$ cat config.mk
export PLATFORM = asap7
export DESIGN_NAME = param_sum_accum
export DESIGN_NICKNAME = d
export VERILOG_FILES = /design/src/rtl/param_sum_accum.sv
export SDC_FILE = /design/constraint.sdc
export NUM_CORES = 1
export LEC_CHECK = 0
export CAP_MARGIN = 20
export CORE_MARGIN = 2.5
export CORE_UTILIZATION = 68
export CORNER = BC
export DETAILED_ROUTE_END_ITERATION = 6
export DONT_BUFFER_PORTS = 1
export GPL_TIMING_DRIVEN = 0
export PLACE_DENSITY = 0.87
export SLEW_MARGIN = 20
export SYNTH_ARGS = -nofsm -noshare
export SYNTH_HDL_FRONTEND = slang
export SYNTH_SLANG_ARGS = --single-unit
$ cat constraint.sdc
# times in ps, capacitances in fF
create_clock -name clk -period 530 [get_ports clk]
set_input_delay 26.5 -clock clk [delete_from_list [all_inputs] [get_ports clk]]
set_output_delay 26.5 -clock clk [all_outputs]
set_load 5 [all_outputs]
$ cat src/rtl/param_sum_accum.sv
// Sequential multi-operand adder: sums `len` WIDTH-bit operands from a stream and emits one result plus a sticky carry flag.
// Latency: out_valid rises the cycle after the last accepted beat (len+1 cycles from start when there are no gaps; 1 cycle for len=0).
// Backpressure: in_ready is high only in ACCUM; in DONE the result is held until out_ready. Define SUM_SAT_EN to saturate instead of wrap.
module param_sum_accum #(
  parameter int WIDTH = 8,
  parameter int LEN_W = 8
) (
  input  logic             clk,
  input  logic             rst_n,
  input  logic             start,
  input  logic [LEN_W-1:0] len,
  input  logic             in_valid,
  output logic             in_ready,
  input  logic [WIDTH-1:0] in_data,
  output logic             out_valid,
  input  logic             out_ready,
  output logic [WIDTH-1:0] out_sum,
  output logic             out_ovf,
  output logic             busy
);

  typedef enum logic [1:0] {
    IDLE  = 2'd0,
    ACCUM = 2'd1,
    DONE  = 2'd2
  } state_t;

  state_t           state;
  logic [WIDTH-1:0] acc;
  logic [LEN_W-1:0] cnt;
  logic [LEN_W-1:0] len_q;
  logic             ovf;

  logic [WIDTH:0]   sum_ext;
  logic [WIDTH-1:0] acc_nxt;
  logic             ovf_nxt;
  logic [LEN_W:0]   cnt_inc;
  logic             last_beat;

  // Next accumulator value for a beat, carry tracking and end-of-job detection.
  always_comb begin
    sum_ext   = {1'b0, acc} + {1'b0, in_data};
    ovf_nxt   = ovf | sum_ext[WIDTH];
`ifdef SUM_SAT_EN
    // Once any carry has been seen the job result is pinned at all-ones.
    acc_nxt   = ovf_nxt ? {WIDTH{1'b1}} : sum_ext[WIDTH-1:0];
`else
    acc_nxt   = sum_ext[WIDTH-1:0];
`endif
    cnt_inc   = {1'b0, cnt} + (LEN_W+1)'(1);
    last_beat = (cnt_inc == {1'b0, len_q});
  end

  // Control FSM with registered handshake outputs and result registers.
  always_ff @(posedge clk or negedge rst_n) begin
    if (!rst_n) begin
      state     <= IDLE;
      acc       <= '0;
      cnt       <= '0;
      len_q     <= '0;
      ovf       <= 1'b0;
      in_ready  <= 1'b0;
      out_valid <= 1'b0;
      out_sum   <= '0;
      out_ovf   <= 1'b0;
      busy      <= 1'b0;
    end else begin
      case (state)
        IDLE: begin
          if (start) begin
            acc  <= '0;
            cnt  <= '0;
            ovf  <= 1'b0;
            busy <= 1'b1;
            if (len != '0) begin
              len_q    <= len;
              in_ready <= 1'b1;
              state    <= ACCUM;
            end else begin
              // Empty job: result is zero with no carry, presented next cycle.
              len_q     <= '0;
              out_sum   <= '0;
              out_ovf   <= 1'b0;
              out_valid <= 1'b1;
              state     <= DONE;
            end
          end
        end
        ACCUM: begin
          if (in_valid && in_ready) begin
            acc <= acc_nxt;
            ovf <= ovf_nxt;
            cnt <= cnt_inc[LEN_W-1:0];
            if (last_beat) begin
              // Result registers load straight from the final beat's sum.
              out_sum   <= acc_nxt;
              out_ovf   <= ovf_nxt;
              out_valid <= 1'b1;
              in_ready  <= 1'b0;
              state     <= DONE;
            end
          end
        end
        DONE: begin
          // start is deliberately not looked at here, even in the handshake cycle.
          if (out_ready) begin
            out_valid <= 1'b0;
            busy      <= 1'b0;
            state     <= IDLE;
          end
        end
        default: begin
          state     <= IDLE;
          in_ready  <= 1'b0;
          out_valid <= 1'b0;
          busy      <= 1'b0;
        end
      endcase
    end
  end

endmodule

==> summary.md, run 1 <==
| Metric | Value |
|---|---|
| Initial core utilization | `0.7220` |
| Placed Instances | `353` |
| Final hold violation count | `0` |
| GP Congestion | `0.5578` |
| Clock Latency Late Sink | `40 ps` |
| Syn Std Cell Area | `37.22 sq um` |
| Worst Hold End | `state[0]` |
| Synth top area share | `0.3972` |
| Worst relative slew slack | `0.6200` |
| Core Region | `51.55 sq um` |
| DR iter-0 viols | `101` |
| Cell Count, Final, Fillers Out | `381` |
| CP Cell Sequence | `INVx1 > NAND2x1 > FAx1 > INVx1 > MAJx2 > MAJx2 > MAJx2 > MAJx2 > FAx1 > XOR2x2 > XNOR2x2 > AND2x2 > AO32x1` |
| P&R area growth vs syn | `14.45%` |
| Vias | `2,632` |
| Setup TNS | `0 ps` |
| Syn Area/Cell | `0.1415 sq um` |
| Max Clock Freq | `3110 MHz` |
| Routed wire per std cell | `2.016 um` |
| Most frequent cells in the layout | `DFFASRHQNx1, TIEHIx1, BUFx2` |
| FF+latch count, synth | `39` |
| Number of remaining DRC errors | `0` |
| Filler Cell Count | `225` |
| Share of cells above drive strength 1 | `0.2644` |
| Leak Pwr | `21.43 nW` |
| Pre-antenna DRT Iters | `4` |
| IO buf count | `0` |
| CP Max Fanout | `2` |
| DIE AREA | `153.7 sq um` |
| CTS Buffer Depth | `2` |
| Power Total | `667.7 uW` |
| Clock buffer count from CTS | `5` |
| Hold Path Origin | `start` |
| Final Max Slew Viols | `0` |
| Min-delay worst type | `in2reg` |
| Status | `completed` |
| Asr flop ratio synth | `1.000` |
| Slowest CP cell | `DFFASRHQNx1` |
| Max VDD drop | `3379 uV` |
| Crit Reg-Reg Endpoint | `out_sum[7]` |
| Mapped Cells | `263` |
| Critical Path Sink Type | `flip-flop` |
| CP max stage delay | `48 ps` |
| Die Y | `12.40 um` |
| Clk sinks | `39` |
| Crit path launch type | `flip-flop` |
| TritonCTS clock tree | `built` |
| Ports | `33` |
| HPWL Detailed | `554.6 um` |
| Reg2Reg Launch Point | `acc[0]` |
| Final Skew | `3.457 ps` |
| GRT Overall Usage | `0.06281` |
| Worst r2r path cells | `13` |
| FP Rows | `26` |
| Setup Fix Bufs, Post-CTS | `0` |
| Hold path depth | `3` |
| Grt ovf | `0` |
| Final setup fails | `0` |
| Root Buffer | `BUFx2` |
| Ant diodes | `0` |
| Tmin final | `321.6 ps` |
| Maxcap violations | `0` |
| Arr. time, crit path | `348 ps` |
| Largest area contributor in the netlist | `DFFASRHQNx1` |
| Post-CTS resize count | `0` |
| Sequential element share of the synthesized area | `0.3972` |
| PD cells | `15,670 mW/mm^2` |
| Hold buffer count at cts | `20` |
| H-Tree Depth | `2` |
| Total Nets Final | `353` |
| Synth cell types | `41` |
| Multi-input combinational cell area | `19.25 sq um` |
| First-pass GRT wire length | `1.230 mm` |
| Drt total wl | `768 um` |
| Required time of the critical path | `557 ps` |
| Synth warn | `1` |
| Setup Crit Path Kind | `reg2reg` |
| Most used flip-flop cell after synthesis | `DFFASRHQNx1` |
| RSZ-0062 raised after global routing | `false` |
| Slew @ Worst Pin | `121.6 ps` |
| R2r setup slk | `208 ps` |
| Dominant cells by area after synthesis | `DFFASRHQNx1, AO21x1, XNOR2x2, NOR2x1, INVx1` |
| Largest net degree at the start of global routing | `40` |
| Reg clk slew, reported paths | `26 ps` |
| Worst path most repeated cell | `MAJx2` |
| FF/Latch Area | `14.78 sq um` |
| Via density | `6.908` |
| Final period util | `0.6067` |
| ANT nets after route | `0` |
| Die W | `12.40 um` |
| Vias in the first global route | `2,409` |
cell type report:
class                           instances  share of cell area
Clock buffer                            8             0.01745
Timing Repair Buffer                   20             0.03422
Buffer                                 17             0.03696
Sequential cell                        39              0.3470
Multi-Input combinational cell        170              0.4517
Inverter                               36             0.03696
Tie cell                               39             0.04004
Tap cell                               52             0.03559
sequential cells by signal (all words and copies together), names as in the netlist:
signal / flops
state: 2
acc: 8
out_ovf: 1
ovf: 1
out_sum: 8
out_valid: 1
cnt: 8
busy: 1
in_ready: 1
len_q: 8
metrics by stage:
stage / hold WS (ps) / area (sq um) / utilization / setup slack [ps]
6_report: 4.681 / 42.60 / 0.8264 / 208.4
5_1_grt: 1.464 / 42.60 / 0.8264 / 198.7
4_1_cts: 3.037 / 42.60 / 0.8264 / 207.1
3_5_place_dp: 10.94 / 40.40 / 0.7837 / 211.5
3_3_place_gp: 10.98 / 40.40 / 0.7837 / 218.3
2_1_floorplan: 9.597 / 38.88 / - / 228.3
cell usage after synthesis (all sizes together), types with 4 or more instances:
cell	instances
BUF	17
FA	4
AOI21	7
XNOR2	12
OR3	8
MAJ	5
AO21	28
OAI21	9
AO32	4
INV	36
AO221	6
OR4	4
NAND2	9
AND3	15
AND2	5
NOR2	19
XOR2	6
DFFASRHQN	39
OA21	7
power breakdown:
part,switching [mW],total (mW),internal (mW),leakage (nW)
Sequential,0.0375,0.195,0.157,4.24
Clock,0.0364,0.0666,0.0303,0.533
Combinational,0.212,0.406,0.194,16.7
Total,0.286,0.668,0.382,21.4
logic make-up (layout without fill, tap and decap cells):
group                    count (synthesis)  in the layout  share of synthesized area
AO/OA/AOI/OAI                           69             69                     0.2064
XOR/XNOR                                18             18                    0.07834
adder cells (fa/ha/maj)                  9              9                    0.03956
buffers and inverters                   53             81                    0.08461
flip-flops                              39             39                     0.3972
other                                    1             39                   0.001175
AND/OR/NAND/NOR                         74             74                     0.1927
metal layers:
layer  routed length, um  global-route usage
M2                   239              0.1319
M3                   377              0.1255
M4                   122             0.03038
M5                    28             0.01872
M6                     0                   0
M7                     0                   0
worst max path at each step:
stage                     startpoint          to  slack, ps  cells after the start
after floorplan               acc[0]  out_sum[7]        228                     13
after global placement        acc[0]  out_sum[7]        218                     13
after detailed placement      acc[0]  out_sum[7]        211                     13
after CTS                     acc[0]  out_sum[7]        207                     13
after global routing          acc[0]  out_sum[7]        199                     13
final                         acc[0]  out_sum[7]        208                     13
critical path, delay by kind of cell (launching register included):
family          cells  cell delay (ps)
flops               1               48
xor+xnor            2               53
buf+inv             2               26
fa+ha+maj           6              137
compound gates      1               17
simple gates        2               25
(Power assumes the default switching activity.)
==> run 2, diff against run 1 <==
- CORE_UTILIZATION: 68 -> 57
- PLACE_DENSITY: 0.87 -> 0.78
- clock period: 530 -> 265 ps (I/O delays scaled with it)
==> summary.md, run 2 (synthesized netlist as in run 1, its figures left out) <==
| Metric | Value |
|---|---|
| GP Congestion | `0.5309 (-4.8%)` |
| Crit path launch type | `flip-flop` |
| Slowest CP cell | `DFFASRHQNx1` |
| Grt ovf | `0 (unchanged)` |
| Ant diodes | `0 (unchanged)` |
| H-Tree Depth | `2 (unchanged)` |
| HPWL Detailed | `538.9 um (-2.8%)` |
| Most common cell after layout, fill and taps aside | `BUFx2` |
| Placed Instances | `359 (+1.7%)` |
| Setup Crit Path Kind | `reg2reg` |
| Min-delay worst type | `in2reg` |
| Failing checks | `negative setup slack` |
| Critical Path Sink Type | `flip-flop` |
| Clk sinks | `39 (unchanged)` |
| Number of remaining DRC errors | `0 (unchanged)` |
| Vias in the first global route | `2,496 (+3.6%)` |
| Share of cells above drive strength 1 | `0.3287 (+0.06425)` |
| IO buf count | `0 (unchanged)` |
| Pre-CTS WS | `-50.21 ps (-261.7 ps)` |
| Core Region | `62.58 sq um (+21%)` |
| FP Rows | `29 (+12%)` |
| Buffers and inverters on the worst path | `2 (unchanged)` |
| Most frequent cells in the layout | `BUFx2, DFFASRHQNx1, TIEHIx1` |
| Clock Latency Late Sink | `41 ps (about the same)` |
| CP Cell Sequence | `INVx1 > NAND2x1 > FAx1 > INVx1 > MAJx2 > MAJx2 > MAJx2 > MAJx2 > FAx1 > XOR2x2 > XNOR2x2 > AND2x4 > AO32x1` |
| Status | `finished with violations` |
| CP max stage delay | `47 ps (about the same)` |
| Total Nets Final | `383 (+8.5%)` |
| Vias | `2,744 (+4.3%)` |
| Worst path most repeated cell | `MAJx2` |
| Final hold violation count | `0 (unchanged)` |
| Clock buffer count from CTS | `5 (unchanged)` |
| Final setup fails | `7 (+7)` |
| Die W | `13.08 um (+5.5%)` |
| Routed wire per std cell | `1.856 um (-7.9%)` |
| P&R area growth vs syn | `21.86%` |
| R2r setup slk | `-42 ps (-251 ps)` |
| First-pass GRT wire length | `1.190 mm (-3.3%)` |
| Required time of the critical path | `292 ps (-265 ps)` |
| Final Skew | `4.377 ps (+0.9198 ps)` |
| Root Buffer | `BUFx2` |
| Hold_ws | `3.967 ps (-0.7149 ps)` |
| RSZ-0062 raised after global routing | `true` |
| DR iter-0 viols | `134 (+33%)` |
| DIE AREA | `171.1 sq um (+11%)` |
| Slew @ Worst Pin | `126.8 ps (+5.217 ps)` |
| Initial core utilization | `0.5948 (-0.1272)` |
| CP Max Fanout | `2 (unchanged)` |
| Via density | `6.580 (-4.7%)` |
| Power Total | `1.377 mW (+110%)` |
| CP top delay family | `adder cells` |
| TritonCTS clock tree | `built` |
| CTS Buffer Depth | `2 (unchanged)` |
| Drt total wl | `774 um (+0.78%)` |
| Tmin final | `307.1 ps (-14.42 ps)` |
| Pre-antenna DRT Iters | `4 (unchanged)` |
| Cell Count, Final, Fillers Out | `417 (+9.4%)` |
| GRT Overall Usage | `0.05498 (-0.007832)` |
| Reg clk slew, reported paths | `27 ps (about the same)` |
| Final Max Slew Viols | `0 (unchanged)` |
| Max VDD drop | `6628 uV (+96%)` |
| Worst relative slew slack | `0.6037 (-0.01630)` |
| PD cells | `30,350 mW/mm^2 (+94%)` |
| Maxcap violations | `0 (unchanged)` |
| Ports | `33 (unchanged)` |
| Leak Pwr | `24.25 nW (+13%)` |
| Filler Cell Count | `310 (+38%)` |
| ANT nets after route | `0 (unchanged)` |
| Arr. time, crit path | `334 ps (-14 ps)` |
| Final WS setup | `-42.14 ps (-250.6 ps)` |
| Final period util | `1.159 (+0.5523)` |
| Largest net degree at the start of global routing | `40 (unchanged)` |
| Max Clock Freq | `3256 MHz (+4.7%)` |
| Die Y | `13.08 um (+5.5%)` |
-- run 2: cell count changes in the layout (fill, tap and decap cells not counted), sizes merged --
cell,change
BUF,+29
INV,+1
-- run 2: metrics by stage --
step | util | TNS, ps | area (sq um)
after floorplan | - | -88.64 | 38.88
after global placement | 0.6484 | -138.5 | 40.58
after detailed placement | 0.6484 | -161.7 | 40.58
after CTS | 0.7067 | -152.4 | 44.22
after global routing | 0.7248 | -193.4 | 45.36
final | 0.7248 | -147.6 | 45.36
-- run 2: power breakdown --
group / leakage, nW / total, mW / switching, mW / internal (mW)
sequential: 4.24 / 0.389 / 0.0745 / 0.314
clock: 0.495 / 0.128 / 0.0775 / 0.0506
combinational: 19.5 / 0.859 / 0.429 / 0.430
-- run 2: cell type report --
| class | count | area (sq um) | area share |
|---|---|---|---|
| Multi-Input combinational cell | 170 | 19.36 | 0.4269 |
| Sequential cell | 39 | 14.78 | 0.3259 |
| Timing Repair Buffer | 50 | 3.878 | 0.08550 |
| Tie cell | 39 | 1.706 | 0.03761 |
| Tap cell | 58 | 1.691 | 0.03729 |
| Buffer | 17 | 1.633 | 0.03600 |
| Inverter | 36 | 1.589 | 0.03504 |
| Clock buffer | 7 | 0.6124 | 0.01350 |
| Clock inverter | 1 | 0.1021 | 0.002250 |
-- run 2: metal layers --
layer / wire length (um) / part of all wire / track usage
M7: 0 / 0 / 0
M6: 0 / 0 / 0
M5: 33 / 0.043 / 0.01732
M4: 93 / 0.12 / 0.02714
M3: 381 / 0.49 / 0.1118
M2: 265 / 0.34 / 0.1113
-- run 2: worst register-to-register path, stage delays in order (launching register included) --
cell and delay [ps]:
DFFASRHQNx1 47, INVx1 13, NAND2x1 10, FAx1 21
INVx1 11, MAJx2 22, MAJx2 23, MAJx2 21
MAJx2 22, FAx1 22, XOR2x2 31, XNOR2x2 21
AND2x4 14, AO32x1 18
-- run 2: final timing paths --
path	depth (start not counted)	endpoint	start
max reg2reg	13	out_sum[7]	acc[0]
max in group asynchronous	2	cnt[0]	rst_n
min reg2reg	1	ovf	ovf
min in group asynchronous	2	len_q[0]	rst_n
max	13	out_sum[7]	acc[0]
min	4	state[0]	start
-- run 2: repair_timing --
action / CTS / global route
pin swaps: 8 / 5
setup endpoints to repair: 9 / 12
gates resized for setup: 2 / 2
hold buffers: 32 / 2
hold endpoints to repair: 53 / 3
setup buffers: 6 / 11
==> run 3, diff against run 2 <==
- ABC_AREA: default -> 1
- SLEW_MARGIN: 20 -> 10
==> summary.md, run 3 <==
| Metric | Value |
|---|---|
| Status | `finished with violations` |
| Failing checks | `negative setup slack` |
| Max Clock Freq | `3665 MHz (+13%)` |
| Int Pwr | `695.1 uW (-13%)` |
| Vias in the first global route | `2,528 (+1.3%)` |
| Asr flop ratio synth | `1.000 (unchanged)` |
| Mapped Cells | `289 (+9.9%)` |
| H-Tree Depth | `2 (unchanged)` |
| FP Rows | `29 (unchanged)` |
| Reg2Reg Launch Point | `acc[0]` |
| Reg clk slew, reported paths | `26 ps (about the same)` |
| Syn Area/Cell | `0.1339 sq um (-5.4%)` |
| DR iter-0 viols | `51 (-62%)` |
| Ant diodes | `0 (unchanged)` |
| CP Max Fanout | `3 (+1)` |
| Share of cells above drive strength 1 | `0.2407 (-0.08795)` |
| Number of remaining DRC errors | `0 (unchanged)` |
| Final setup fails | `2 (-5)` |
| Crit Reg-Reg Endpoint | `out_ovf` |
| Arr. time, crit path | `301 ps (-33 ps)` |
| Placed Instances | `385 (+7.2%)` |
| Initial core utilization | `0.6063 (+0.01147)` |
| Most frequent cells in the layout | `INVx1, BUFx2, DFFASRHQNx1, TIEHIx1, NAND2x1` |
| Power Total | `1.296 mW (-5.9%)` |
| IO buf count | `0 (unchanged)` |
| DIE AREA | `175.3 sq um (+2.4%)` |
| Slowest CP cell | `DFFASRHQNx1` |
| Setup Crit Path Kind | `reg2reg` |
| Clock buffer count from CTS | `5 (unchanged)` |
| Routed wire per std cell | `1.780 um (-4.1%)` |
| Crit path launch type | `flip-flop` |
| Critical Path Sink Type | `flip-flop` |
| P_sw | `600.6 uW (+3.3%)` |
| RSZ-0062 raised after global routing | `true` |
| Clk sinks | `39 (unchanged)` |
| Sequential element share of the synthesized area | `0.3819 (-0.01526)` |
| Final Skew | `4.104 ps (-0.2734 ps)` |
| CP top delay family | `compound AO/OA/AOI/OAI gates` |
| Die W | `13.24 um (+1.2%)` |
| DP Area | `42.06 sq um (+3.7%)` |
| Root Buffer | `BUFx2` |
| Largest net degree at the start of global routing | `40 (unchanged)` |
| Tmin final | `272.9 ps (-34.26 ps)` |
| Clock Latency Late Sink | `39 ps (about the same)` |
| CTS Buffer Depth | `2 (unchanged)` |
| Total Nets Final | `402 (+5.0%)` |
| Synth top area share | `0.3819 (-0.01526)` |
| Count leader, synth | `INVx1` |
| Core Region | `63.85 sq um (+2.0%)` |
| R2r setup slk | `-8 ps (+34 ps)` |
| Cell Count, Final, Fillers Out | `436 (+4.6%)` |
| Vias | `2,726 (-0.66%)` |
| Synth warn | `1 (unchanged)` |
| GP Congestion | `0.5433 (+2.3%)` |
| HPWL Detailed | `557 um (+3.4%)` |
| Worst relative slew slack | `0.5858 (-0.01785)` |
| Sequential Power Share | `0.297 (+0.014)` |
| PD cells | `28,030 mW/mm^2 (-7.7%)` |
| Worst r2r path cells | `13 (unchanged)` |
| First-pass GRT wire length | `1.261 mm (+6.0%)` |
| Leak Pwr | `22.91 nW (-5.5%)` |
| Final Max Slew Viols | `0 (unchanged)` |
| CP max stage delay | `47 ps (about the same)` |
| Pre-antenna DRT Iters | `3 (-1)` |
| Clock power frac | `0.105 (+0.012)` |
| CP Cell Sequence | `OR2x2 > FAx1 > AO21x1 > OA211x2 > NOR2x1 > AO21x1 > AO21x1 > FAx1 > NAND2x1 > OA211x2 > NOR2x1 > NAND2x1 > OAI21x1` |
| Die Y | `13.24 um (+1.2%)` |
| ANT nets after route | `0 (unchanged)` |
| FF+latch count, synth | `39 (unchanged)` |
| Synth cell types | `29 (-29%)` |
| Grt ovf | `0 (unchanged)` |
| Final hold violation count | `0 (unchanged)` |
| Required time of the critical path | `293 ps (about the same)` |
| Most common cell after layout, fill and taps aside | `INVx1` |
| Sw Share | `0.4635 (+0.04111)` |
| Final WS setup | `-7.875 ps (+34.26 ps)` |
| Buffers and inverters on the worst path | `0 (-2)` |
| Maxcap violations | `0 (unchanged)` |
| Commonest cells post-synth | `INVx1, DFFASRHQNx1, NAND2x1` |
| Max VDD drop | `6318 uV (-4.7%)` |
| Logic pwr share | `0.598 (-0.026)` |
| Min-delay worst type | `in2async` |
| P&R area growth vs syn | `19.43%` |
| Worst path most repeated cell | `AO21x1` |
| Final period util | `1.030 (-0.1293)` |
| Slew @ Worst Pin | `132.5 ps (+5.712 ps)` |
| Drt total wl | `776 um (+0.26%)` |
| Final instance area | `46.23 sq um (+1.9%)` |
| Most used flip-flop cell after synthesis | `DFFASRHQNx1` |
| GRT Overall Usage | `0.05478 (-0.0001979)` |
| Dominant cells by area after synthesis | `DFFASRHQNx1, NAND2x1, NOR2x1, OAI21x1, AO21x1` |
| Syn Std Cell Area | `38.71 sq um (+4.0%)` |
| TritonCTS clock tree | `built` |
| Largest area contributor in the netlist | `DFFASRHQNx1` |
| Via density | `6.252 (-5.0%)` |
| Ports | `33 (unchanged)` |
## run 3: cell types whose count changed after synthesis, moves of 5 or more
cell     previous run  this run
MAJx2               5         0
AO221x1             6         0
OR3x1               6         0
NOR2x1             19        33
OAI21x1             9        22
NAND2x1             8        35
INVx1              36        47
AND3x1             15         8
NAND3x1             3        13
XNOR2x2            11         2
## run 3: through the flow
| step | hold WS (ps) | utilization | setup WS, ps | setup TNS, ps |
|---|---|---|---|---|
| final | 3.346 | 0.7241 | -7.875 | -14.24 |
| after detailed placement | 0.8641 | 0.6588 | -23.82 | -64.33 |
| after floorplan | -3.654 | - | -11.14 | -14.12 |
| after global placement | -0.3285 | 0.6588 | -24.47 | -64.72 |
| after global routing | 3.131 | 0.7241 | -15.52 | -44.56 |
| after CTS | 2.396 | 0.7120 | -10.48 | -19.19 |
## run 3: repair_timing
item,4_1_cts,5_1_grt
pin swaps,6,6
setup buffers,4,8
setup endpoints to repair,6,17
gates resized for setup,0,2
endpoints found under the hold margin,52,0
hold buffers,31,0
## run 3: how the worst max path moves through the flow
stage          cells past startpoint    from  slack [ps]       to
6_report                          13  acc[0]          -8  out_ovf
5_1_grt                           13  acc[0]         -16  out_ovf
4_1_cts                           13  acc[0]         -10  out_ovf
3_5_place_dp                      13  acc[0]         -24  out_ovf
3_3_place_gp                      13  acc[0]         -24  out_ovf
2_1_floorplan                     13  acc[0]         -11  out_ovf
## run 3: metal layers
layer	wire, um	track usage
M2	266	0.1209
M3	379	0.1072
M4	97	0.02185
M5	31	0.01635
M6	0	0
M7	0	0
## run 3: logic make-up (layout without fill, tap and decap cells)
family,Yosys count,in the layout,share of synthesized area
compound gates,69,69,0.1921
xor+xnor,6,6,0.02486
fa+ha+maj,4,4,0.02109
buf+inv,58,109,0.07872
flops,39,39,0.3819
other cells,1,39,0.001130
simple gates,112,112,0.3002
## run 3: worst register-to-register path, stage by stage, from the launching register on
cell and delay, ps:
DFFASRHQNx1 47, OR2x2 22, FAx1 25, AO21x1 17, OA211x2 20, NOR2x1 10, AO21x1 17, AO21x1 18
FAx1 22, NAND2x1 10, OA211x2 29, NOR2x1 10, NAND2x1 9, OAI21x1 6
## run 3: layout make-up
class,count,area (sq um)
fill,326,17.61
buffer,9,0.8748
clock buffer,8,0.7873
multi-input combinational,191,20.89
tie,39,1.706
tap,58,1.691
timing repair buffer,43,3.310
inverter,49,2.187
sequential,39,14.78
## run 3: power groups by stage
stage / Clock [mW] / Combinational [mW] / Sequential (mW)
after global placement: 0 / 0.677 / 0.391
final: 0.136 / 0.775 / 0.385
after CTS: 0.138 / 0.746 / 0.386
after global routing: 0.146 / 0.810 / 0.391
after floorplan: 0 / 0.630 / 0.385
after detailed placement: 0 / 0.687 / 0.393
